==> config.mk <==
export PLATFORM = ihp-sg13g2
export DESIGN_NAME = video_acc_seq
export DESIGN_NICKNAME = d
export VERILOG_FILES = /design/src/rtl/video_acc_pkg.sv /design/src/rtl/video_inst_fifo.sv /design/src/rtl/video_acc_seq.sv
export SDC_FILE = /design/constraint.sdc
export NUM_CORES = 2
export LEC_CHECK = 0
export ABC_AREA = 1
export CAP_MARGIN = 20
export CORE_UTILIZATION = 43
export DETAILED_ROUTE_END_ITERATION = 8
export DONT_BUFFER_PORTS = 1
export GPL_TIMING_DRIVEN = 1
export PLACE_DENSITY_LB_ADDON = 0.05
export REMOVE_ABC_BUFFERS = 1
export SYNTH_ARGS = -nofsm -noshare
export SYNTH_HDL_FRONTEND = slang
export SYNTH_SLANG_ARGS = --single-unit
==> constraint.sdc <==
create_clock -name aclk -period 9.4 [get_ports aclk]
set_clock_uncertainty 0.1 [all_clocks]
set_input_delay 0.47 -clock aclk [delete_from_list [all_inputs] [get_ports aclk]]
set_output_delay 0.47 -clock aclk [all_outputs]
set_load 0.02 [all_outputs]
==> src/rtl/video_acc_pkg.sv <==
// Shared opcodes, FSM state type and instruction field helpers for the
// video accelerator instruction sequencer.
package video_acc_pkg;

  localparam logic [5:0] OP_NOP          = 6'd0;
  localparam logic [5:0] OP_LOAD_RD_FULL = 6'd2;
  localparam logic [5:0] OP_LOAD_WR_FULL = 6'd3;
  localparam logic [5:0] OP_LOAD_RD_LOW  = 6'd4;
  localparam logic [5:0] OP_LOAD_WR_LOW  = 6'd5;
  localparam int         META_END        = 8;

  typedef enum logic [2:0] {
    IDLE       = 3'd0,
    LOAD_HI_RD = 3'd1,
    LOAD_HI_WR = 3'd2,
    ISSUE      = 3'd3,
    WAIT       = 3'd4
  } state_t;

  // Offsets and lengths are stored in 64-byte units in the instruction word.
  function automatic logic [12:0] f_src(input logic [31:0] w);
    return {w[12:6], 6'b0};
  endfunction

  function automatic logic [12:0] f_dst(input logic [31:0] w);
    return {w[19:13], 6'b0};
  endfunction

  function automatic logic [12:0] f_len(input logic [31:0] w);
    return {w[26:20], 6'b0};
  endfunction

endpackage

==> src/rtl/video_inst_fifo.sv <==
// First-word-fall-through instruction FIFO with an exact occupancy count.
// A push while full is only accepted when a pop frees the slot in the same cycle.
module video_inst_fifo #(
  parameter int W  = 32,
  parameter int AW = 5
) (
  input  logic          i_clk,
  input  logic          i_rst_n,
  input  logic          i_push,
  input  logic [W-1:0]  i_wdata,
  input  logic          i_pop,
  output logic [W-1:0]  o_rdata,
  output logic [AW:0]   o_count,
  output logic          o_ready,
  output logic          o_empty
);

  localparam int DEPTH = 1 << AW;

  logic [W-1:0]  r_mem [DEPTH];
  logic [AW-1:0] r_wptr;
  logic [AW-1:0] r_rptr;
  logic [AW:0]   r_count;

  logic w_full;
  logic w_empty;
  logic w_pop;
  logic w_push;

  assign w_full  = (r_count == (AW+1)'(DEPTH));
  assign w_empty = (r_count == '0);
  assign w_pop   = i_pop & ~w_empty;
  assign w_push  = i_push & (~w_full | w_pop);

  always_ff @(posedge i_clk or negedge i_rst_n) begin
    if (!i_rst_n) begin
      r_wptr  <= '0;
      r_rptr  <= '0;
      r_count <= '0;
    end else begin
      if (w_push) r_wptr <= r_wptr + AW'(1);
      if (w_pop)  r_rptr <= r_rptr + AW'(1);
      case ({w_push, w_pop})
        2'b10:   r_count <= r_count + (AW+1)'(1);
        2'b01:   r_count <= r_count - (AW+1)'(1);
        default: r_count <= r_count;
      endcase
    end
  end

  always_ff @(posedge i_clk) begin
    if (w_push) r_mem[r_wptr] <= i_wdata;
  end

  assign o_rdata = r_mem[r_rptr];
  assign o_count = r_count;
  assign o_ready = ~w_full;
  assign o_empty = w_empty;

endmodule

==> src/rtl/video_acc_seq.sv <==
// Instruction sequencer: decodes base-address loads and data-movement words
// from the FIFO head and issues one read and one write mover command each.
module video_acc_seq
  import video_acc_pkg::*;
#(
  parameter int ADDR_WIDTH = 64,
  parameter int DEST_WIDTH = 3,
  parameter int N_FUN      = 3,
  parameter int FIFO_AW    = 5
) (
  input  logic                  aclk,
  input  logic                  aresetn,
  input  logic [31:0]           inst_data,
  input  logic                  inst_valid,
  output logic                  inst_ready,
  output logic [FIFO_AW:0]      inst_count,
  output logic [ADDR_WIDTH-1:0] rd_addr,
  output logic [12:0]           rd_len,
  output logic                  rd_valid,
  input  logic                  rd_ready,
  output logic [ADDR_WIDTH-1:0] wr_addr,
  output logic                  wr_valid,
  input  logic                  wr_ready,
  output logic [DEST_WIDTH-1:0] route_dest,
  output logic                  busy,
  output logic                  err,
  input  logic                  err_clr,
  output state_t                dbg_state
);

  logic [31:0]           w_head;
  logic                  w_empty;
  logic                  w_pop;
  logic [5:0]            w_op;
  logic                  w_is_mov;

  state_t                r_state, w_state_nxt;
  logic [ADDR_WIDTH-1:0] r_base_rd, r_base_wr;
  logic [ADDR_WIDTH-1:0] r_rd_addr, r_wr_addr;
  logic [12:0]           r_rd_len;
  logic [DEST_WIDTH-1:0] r_route_dest;
  logic                  r_rd_valid, r_wr_valid, r_err;

  logic w_rd_v_nxt, w_wr_v_nxt;
  logic w_ld_rd_lo, w_ld_wr_lo, w_ld_rd_hi, w_ld_wr_hi;
  logic w_issue, w_set_err;

  video_inst_fifo #(.W(32), .AW(FIFO_AW)) u_fifo (
    .i_clk   (aclk),
    .i_rst_n (aresetn),
    .i_push  (inst_valid),
    .i_wdata (inst_data),
    .i_pop   (w_pop),
    .o_rdata (w_head),
    .o_count (inst_count),
    .o_ready (inst_ready),
    .o_empty (w_empty)
  );

  assign w_op     = w_head[5:0];
  assign w_is_mov = (w_op >= 6'(META_END)) && (w_op <= 6'(META_END + N_FUN));

  // Mover handshake: a command transfers on a cycle where valid and ready are
  // both high; valid then drops. ready=1 also means the mover is idle, which is
  // only trusted as completion once both commands have transferred (WAIT).
  always_comb begin
    w_state_nxt = r_state;
    w_pop       = 1'b0;
    w_rd_v_nxt  = r_rd_valid;
    w_wr_v_nxt  = r_wr_valid;
    w_ld_rd_lo  = 1'b0;
    w_ld_wr_lo  = 1'b0;
    w_ld_rd_hi  = 1'b0;
    w_ld_wr_hi  = 1'b0;
    w_issue     = 1'b0;
    w_set_err   = 1'b0;
    case (r_state)
      IDLE: begin
        if (!w_empty) begin
          if (w_op == OP_NOP) begin
            w_pop = 1'b1;
          end else if (w_op == OP_LOAD_RD_FULL || w_op == OP_LOAD_RD_LOW) begin
            w_pop      = 1'b1;
            w_ld_rd_lo = 1'b1;
            if (w_op == OP_LOAD_RD_FULL) w_state_nxt = LOAD_HI_RD;
          end else if (w_op == OP_LOAD_WR_FULL || w_op == OP_LOAD_WR_LOW) begin
            w_pop      = 1'b1;
            w_ld_wr_lo = 1'b1;
            if (w_op == OP_LOAD_WR_FULL) w_state_nxt = LOAD_HI_WR;
          end else if (w_is_mov) begin
            if (f_len(w_head) == '0) begin
              w_pop = 1'b1;
            end else begin
              w_issue     = 1'b1;
              w_rd_v_nxt  = 1'b1;
              w_wr_v_nxt  = 1'b1;
              w_state_nxt = ISSUE;
            end
          end else begin
            w_pop     = 1'b1;
            w_set_err = 1'b1;
          end
        end
      end
      LOAD_HI_RD, LOAD_HI_WR: begin
        if (!w_empty) begin
          w_pop       = 1'b1;
          w_ld_rd_hi  = (r_state == LOAD_HI_RD);
          w_ld_wr_hi  = (r_state == LOAD_HI_WR);
          w_state_nxt = IDLE;
        end
      end
      ISSUE: begin
        w_rd_v_nxt = r_rd_valid & ~rd_ready;
        w_wr_v_nxt = r_wr_valid & ~wr_ready;
        if (!w_rd_v_nxt && !w_wr_v_nxt) w_state_nxt = WAIT;
      end
      WAIT: begin
        if (rd_ready && wr_ready) begin
          w_pop       = 1'b1;
          w_state_nxt = IDLE;
        end
      end
      default: w_state_nxt = IDLE;
    endcase
  end

  always_ff @(posedge aclk or negedge aresetn) begin
    if (!aresetn) begin
      r_state      <= IDLE;
      r_base_rd    <= '0;
      r_base_wr    <= '0;
      r_rd_addr    <= '0;
      r_wr_addr    <= '0;
      r_rd_len     <= '0;
      r_route_dest <= '0;
      r_rd_valid   <= 1'b0;
      r_wr_valid   <= 1'b0;
      r_err        <= 1'b0;
    end else begin
      r_state    <= w_state_nxt;
      r_rd_valid <= w_rd_v_nxt;
      r_wr_valid <= w_wr_v_nxt;
      if (w_ld_rd_lo) r_base_rd[31:6] <= w_head[31:6];
      if (w_ld_wr_lo) r_base_wr[31:6] <= w_head[31:6];
      if (w_ld_rd_hi) r_base_rd[ADDR_WIDTH-1:32] <= w_head[ADDR_WIDTH-33:0];
      if (w_ld_wr_hi) r_base_wr[ADDR_WIDTH-1:32] <= w_head[ADDR_WIDTH-33:0];
      if (w_issue) begin
        r_rd_addr    <= r_base_rd + ADDR_WIDTH'(f_src(w_head));
        r_wr_addr    <= r_base_wr + ADDR_WIDTH'(f_dst(w_head));
        r_rd_len     <= f_len(w_head);
        r_route_dest <= DEST_WIDTH'(w_op - 6'(META_END));
      end
      if (err_clr)        r_err <= 1'b0;
      else if (w_set_err) r_err <= 1'b1;
    end
  end

  assign rd_addr    = r_rd_addr;
  assign wr_addr    = r_wr_addr;
  assign rd_len     = r_rd_len;
  assign rd_valid   = r_rd_valid;
  assign wr_valid   = r_wr_valid;
  assign route_dest = r_route_dest;
  assign err        = r_err;
  assign busy       = (r_state != IDLE) || !w_empty;
  assign dbg_state  = r_state;

endmodule
### Word-level counts from Yosys, hierarchy flattened

Memory sizes are Yosys's and may differ from the RTL's.
Index checks and enable logic that the tools add are counted.

| word-level totals | value |
|---|---|
| register bits after elaboration | 276 |
| memory bits (writable) | 1024 |
| input port bits | 38 |
| logic and storage cells | 138 |
| memories kept | 1 |

Memories:

| name | depth | width | rd ports | clocked after Yosys merged registers in | write ports | RTL line | text |
|---|---|---|---|---|---|---|---|
| u_fifo.r_mem | 32 | 32 | 1 | 0 | 1 | video_inst_fifo.sv:20 | `logic [W-1:0] r_mem [DEPTH];` |

| cells by class | value |
|---|---|
| $add $sub $neg | 7 |
| order comparisons | 2 |
| eq/ne operators | 24 |
| multiplexer cells | 60 |
| bitwise operators | 9 |
| reductions and logical operators | 20 |

Operators with widths:

| cell | count |
|---|---|
| adder 64 x 13 -> 64 bit | 2 |
| two-way mux 1 bit | 44 |
| two-way mux 3 bit | 11 |
| inequality test 2 bit, second input constant | 9 |
| == test 6 x 2 -> 1 bit, second input constant | 2 |
| == test 6 x 3 -> 1 bit, second input constant | 2 |
| logical NOT 6 bit | 2 |
| inequality test 4 bit, second input constant | 3 |
| case mux 3 bit (4 select lines) | 1 |
| case mux 6 bit (2 select lines) | 1 |
| adder 5 x 1 -> 5 bit, second input constant | 2 |
| AND reduction 9 bit | 1 |
| logical NOT 7 bit | 1 |
| AND reduction 7 bit | 1 |
| adder 6 x 1 -> 6 bit, second input constant | 1 |
| == test 3 x 2 -> 1 bit, second input constant | 2 |
| == test 6 bit, second input constant | 1 |
| >= comparator 6 x 4 -> 1 bit, second input constant | 1 |
| less-or-equal comparator 6 x 4 -> 1 bit, second input constant | 1 |
| nonzero test 2 bit | 3 |
| subtractor 6 x 1 -> 6 bit, second input constant | 1 |
| bitwise AND 1 bit | 4 |
| NOT 1 bit | 4 |
| case mux 1 bit (2 select lines) | 2 |
| other kinds (14) | 20 |

### Logic depth before layout (Yosys ltp)

An unclocked memory read counts as a cell.

| logic depth | value |
|---|---|
| depth in word-level cells | 14 |
| gate-level depth with buffers | 35 |
| depth with buffers taken out | 29 |

### Hierarchy

Synthesis repeated with hierarchy kept, for this count alone.

| unflattened totals | value |
|---|---|
| cell total of the unflattened synthesis | 6804 |
| area, all modules | 118738.8 um^2 |

By module, submodules not included:

| module | instances | cells each | area each (um^2) | sequential area each (um^2) |
|---|---|---|---|---|
| video_inst_fifo | 1 | 5442 | 97093.0 | 50948.4 |
| video_acc_seq | 1 | 1362 | 21645.7 | 12149.2 |

### Worst setup path after synthesis

OpenSTA, ideal clock, no wires.

| timing path | value |
|---|---|
| path type | reg2reg |
| from | reg u_fifo.r_rptr[1] |
| to | reg r_rd_addr[54] (netlist: rd_addr[54]) |
| library setup time | 126 ps |
| data arrival time | 2846 ps |
| slack | 6328 ps |
| cell stages (with the launch flop) | 33 |
| period minus slack after synthesis | 3072 ps |
| path through | dfrbpq_1 -> buf_16 -> inv_8 -> nor2_2 -> buf_16 -> buf_16 -> buf_16 -> nand2_1 -> nand3_1 -> nand3_1 -> nand3_1 -> nand3_1 -> o21ai_1 -> nand2_1 -> nand3_1 -> nand3_1 -> nand2_1 -> nand2_2 -> nand2_1 -> nand4_1 -> buf_4 -> nor3_2 -> nand4_1 -> buf_4 -> nor3_2 -> nand4_1 -> buf_4 -> nor3_2 -> buf_8 -> nand2_2 -> nor2_2 -> xnor2_1 -> a21oi_1 |

| on the way | value |
|---|---|
| word-level cells in the longest chain between the ends | 9 |

Ends and longest elaborated chain:

| item | RTL line | text |
|---|---|---|
| from (decl) | video_inst_fifo.sv:22 | `logic [AW-1:0] r_rptr;` |
| from (signal assigned) | video_inst_fifo.sv:42 | `if (w_pop) r_rptr <= r_rptr + AW'(1);` |
| memory (32 x 32 bit) (*) | - |  |
| >= comparator 6 x 4 -> 1 bit (tied with other cells) | video_acc_seq.sv:61 | `assign w_is_mov = (w_op >= 6'(META_END)) && (w_op <= 6'(META_END + N_FUN));` |
| logical AND 1 bit or two-way mux 1 bit (tied branches) | video_acc_seq.sv:61, video_acc_seq.sv:91 |  |
| two-way mux 1 bit | video_acc_seq.sv:90 | `end else if (w_is_mov) begin` |
| two-way mux 1 bit | video_acc_seq.sv:86 | `end else if (w_op == OP_LOAD_WR_FULL \|\| w_op == OP_LOAD_WR_LOW) begin` |
| two-way mux 1 bit | video_acc_seq.sv:82 | `end else if (w_op == OP_LOAD_RD_FULL \|\| w_op == OP_LOAD_RD_LOW) begin` |
| two-way mux 1 bit | video_acc_seq.sv:80 | `if (w_op == OP_NOP) begin` |
| two-way mux 1 bit | video_acc_seq.sv:79 | `if (!w_empty) begin` |
| two-way mux 1 bit | video_acc_seq.sv:77 | `case (r_state)` |
| to (signal assigned) | video_acc_seq.sv:149 | `r_rd_addr <= r_base_rd + ADDR_WIDTH'(f_src(w_head));` |
| to (decl) | video_acc_seq.sv:39 | `logic [ADDR_WIDTH-1:0] r_rd_addr, r_wr_addr;` |

Mark *: on every way between the ends. The rest lies on a longest branch, timed or not.
A chain may end at the register's enable or synchronous reset.

### Worst setup path after layout

| timing path | value |
|---|---|
| from | reg u_fifo.r_rptr[0] |
| to | mem u_fifo.r_mem[24][21] |

| on the way | value |
|---|---|
| word-level cells in the longest chain between the ends | 14 |

Ends and longest elaborated chain:

| item | RTL line | text |
|---|---|---|
| memory (32 x 32 bit) (*) | - |  |
| >= comparator 6 x 4 -> 1 bit (tied with other cells) | video_acc_seq.sv:61 |  |
| logical AND 1 bit or two-way mux 1 bit (tied branches) | video_acc_seq.sv:61, video_acc_seq.sv:91 |  |
| two-way mux 1 bit | video_acc_seq.sv:90 |  |
| two-way mux 1 bit | video_acc_seq.sv:86 |  |
| two-way mux 1 bit | video_acc_seq.sv:82 |  |
| two-way mux 1 bit (*) | video_acc_seq.sv:80 |  |
| two-way mux 1 bit (*) | video_acc_seq.sv:79 |  |
| case mux 1 bit (3 select lines) (*) | video_acc_seq.sv:77 |  |
| bitwise AND 1 bit (*) | video_inst_fifo.sv:32 | `assign w_pop = i_pop & ~w_empty;` |
| OR 1 bit (*) | video_inst_fifo.sv:33 | `assign w_push = i_push & (~w_full \| w_pop);` |
| bitwise AND 1 bit (*) | video_inst_fifo.sv:33 |  |
| two-way mux 1 bit (*) | video_inst_fifo.sv:52 | `if (w_push) r_mem[r_wptr] <= i_wdata;` |
| two-way mux 1 bit (not written as such) (*) | video_inst_fifo.sv:52 |  |
| to (decl) | video_inst_fifo.sv:20 |  |

Marked as above.

==> results.md <==
- Power Density: between 150 and 200 nW/um2
- Initial Util: between 40% and 50%
- Part of the power in combinational logic: a little over a quarter
- CTS tree: done
- Mux share of post-synthesis cell area: less than 1%
- CTS Root Cell: buf_16
- CTS sink cnt: around 1300
- Port-buffer cells: 0
- CORE AREA: 258000 um2
- Reg power frac: roughly 52%
- Simple-gate share of the synthesized area: 22.2%
- Clock network fraction of total power: between 20% and 30%
- Top post-synthesis cells by count: nand2_1 (1475), dfrbpq_1 (1288), o21ai_1 (1156)
- Max transition margin: between 70% and 80%
- Sequential element share of the synthesized area: a little under three fifths
- Post-route total power: roughly 0.022 W
- Worst setup SP type: flop
- DP Area: roughly 120000 um2
- Antenna diode count: 0
- MaxCap Viol Count: 0
- Max-fanout violation count: 1
- Nets: about 8300
- Initial DRT Pass Iterations: 5
- Die H: roughly 540 um
- Reg clk slew, reported paths: around 0.03 ns
- Setup violators final: 0
- Share of layout cells above drive strength 1: 3.15%
- Top FF cell, synth: dfrbpq_1
- Worst-Margin Slew: roughly 0.67 ns
- Die area: 297000 um2
- Leak pwr: 8780 nW
- Cells after DPL: a little over 8000
- Rows: around 130
- Tapcells: 0
- Skew-Pair Late Insertion Delay: 0.44 ns
- Fmax: between 150 and 200 MHz
- Worst VDD drop: ~12 mV
- Grt ovf: 0
- Area fraction in compound gates after synthesis: about an eighth
- RSZ-0062 raised after global routing: no
- Minimum clock period: between 5 and 6 ns
- Vias in the first global route: between 50000 and 60000
- Largest family of logic cells by synthesized area: simple AND/OR/NAND/NOR gates
- DRT antenna net count: 0
- DRC: 0
- Netlist Area Pre-Place: ~110000 um2
- Synth top area share: 56.5%
- Crit-path slowest cell: nand2_1
- Psw: roughly 0.0067 W
- Fin crit share: between 60% and 70%
- CP Class: reg2reg
- H-tree levels: 5
- CP Max Fanout: 8
- Sw Ratio: 29.6%
- Failing checks: fanout limit
- Synth warn: 1
- Ranking of synthesized cells by area: dfrbpq_1 (56%), nand2_1 (9.6%), o21ai_1 (9.4%), nand3_1 (6.0%), nand2b_1 (4.0%)
- DP HPWL: 215000 um
- Buffer count from post-CTS setup fixing: 0
- Maximum clock insertion buffer count: 4
- Via density: about 6.1
- Global-route wire length before repair: 404000 um
- Post-route cell area: roughly 130000 um2
- Pint: approximately 0.016 W
- Min-delay worst type: in2async
- Layout Cells excl Fill: 8265
- # IOs: 196
- Max incr delay on CP: around 0.56 ns
- Routed wire length: roughly 280000 um
- Largest net degree at the start of global routing: roughly 270
- Max-slew violations: 0
- Required @ worst endpoint: roughly 9.6 ns
- Final hold violations: 0
- Yosys reg bits: between 1000 and 1500
- RD Place Congestion: approximately 0.46
- Area grow syn2layout: 14.5%
- Drt first-iter violations: 2623
- WL/cell: about 34 um
- Initial antenna violation count: 3
- Arr. time, crit path: just over 6 ns
- GRT Util Overall: about an eighth
- Distinct cells, synth: 38
- Fillcell total: about 15000
- Via count: between 50000 and 60000
- Status: complete, but fails checks
- Width of the die: between 500 and 600 um
- Avg Inst Size Synth: 16.2 um2
- XOR/XNOR share of the synthesized area: under 10%
- Most used cell along the critical path: buf_1
- Cts bufs inserted: 210
- Cells after Synth: around 6900
- Synth area leader: dfrbpq_1
- Most instantiated library cell after synthesis: nand2_1
- Worst Setup End Kind: flop
-- placed cells by master, fill, tap and decap left out, drive strengths merged, types with 11 or more instances in the layout --
master,synthesis,final
o21ai,1156,1156
nand2b,490,490
tiehi,1,1024
nor3,48,48
xor2,19,19
inv,209,209
nand2,1495,1495
and2,11,11
buf,662,999
tielo,1,18
xnor2,59,59
nor2b,22,22
a22oi,77,77
nand4,20,20
nand3,741,741
dfrbpq,1288,1288
nor2,197,197
a21oi,350,350
-- worst max-delay path, delay by kind of cell, from the launching register on --
family	cells	cell delay, ns
buf+inv	13	2.40
simple gates	13	2.67
flops	1	0.28
compound gates	2	0.23
-- metrics by stage --
| step | worst slack [ns] | util, % | hold WS (ns) | setup TNS (ns) |
|---|---|---|---|---|
| finish | 3.56 | 49.6 | 0.0572 | 0 |
| global route | 2.98 | 49.6 | 0.0123 | 0 |
| floorplan | -1.26 | - | 0.166 | -118.66 |
| CTS | 3.47 | 49.6 | 0.0115 | 0 |
| detailed placement | 3.52 | 45.8 | 0.178 | 0 |
| global placement | 3.63 | 45.8 | 0.175 | 0 |
-- registers in the layout, indices dropped and copies added (netlist names), 6 cells and up --
register        count
rd_len              7
wr_addr            58
u_fifo.o_count      6
u_fifo.r_mem     1024
r_base_wr          58
rd_addr            58
r_base_rd          58
-- area by class of cell --
type                    count  area, um2  area share [%]
flip-flops and latches   1288      63100            49.3
multi-input cells        4719      40700            31.8
clock buffers             211       9570            7.48
tie cells                1042       7560            5.91
repair buffers            796       5850            4.57
inverters                 209       1180           0.926
-- what timing repair did --
action	in CTS	in global routing
hold buffers	6	2
hold endpoints to repair	7	3
resized for setup	0	0
endpoints found under the setup margin	0	0
-- worst paths after layout --
check	endpoint	cells after the start	slack [ns]	start
min reg2reg	u_fifo.r_mem[12][18]$_DFFE_PP_	2	0.18	u_fifo.r_mem[12][18]$_DFFE_PP_
min in group aclk	u_fifo.r_mem[28][27]$_DFFE_PP_	2	0.11	inst_data[27]
max in group asynchronous	wr_addr[21]$_DFFE_PN0P_	1	8.67	aresetn
max	u_fifo.r_mem[24][21]$_DFFE_PP_	28	3.56	u_fifo.r_rptr[0]$_DFFE_PN0P_
max reg2reg	u_fifo.r_mem[24][21]$_DFFE_PP_	28	3.56	u_fifo.r_rptr[0]$_DFFE_PN0P_
min	wr_addr[11]$_DFFE_PN0P_	0	0.06	aresetn
-- cell families (layout without fill, tap and decap cells) --
family                 after synthesis  in the layout
AO/OA/AOI/OAI                     1594           1594
multiplexers                         7              7
AND/OR/NAND/NOR                   3040           3040
other                                2           1042
XOR/XNOR                            78             78
buffers and inverters              871           1216
flip-flops                        1288           1288
-- power groups by stage --
| stage | registers (W) | logic, W | clock network [W] |
|---|---|---|---|
| 5_1_grt | 0.0118 | 0.00657 | 0.00522 |
| 6_report | 0.0116 | 0.00584 | 0.00501 |
| 4_1_cts | 0.0116 | 0.00585 | 0.00502 |
| 3_5_place_dp | 0.0117 | 0.00582 | 0 |
| 2_1_floorplan | 0.0114 | 0.00384 | 0 |
| 3_3_place_gp | 0.0117 | 0.00577 | 0 |
-- routing by layer --
layer	global-route usage, %	vias up	wire length (um)
Metal2	26.9	23900	139000
Metal5	0	-	0
Metal3	21.2	751	137000
Metal1	-	25600	-
Metal4	0.0832	0	6000
(Power assumes the default switching activity.)
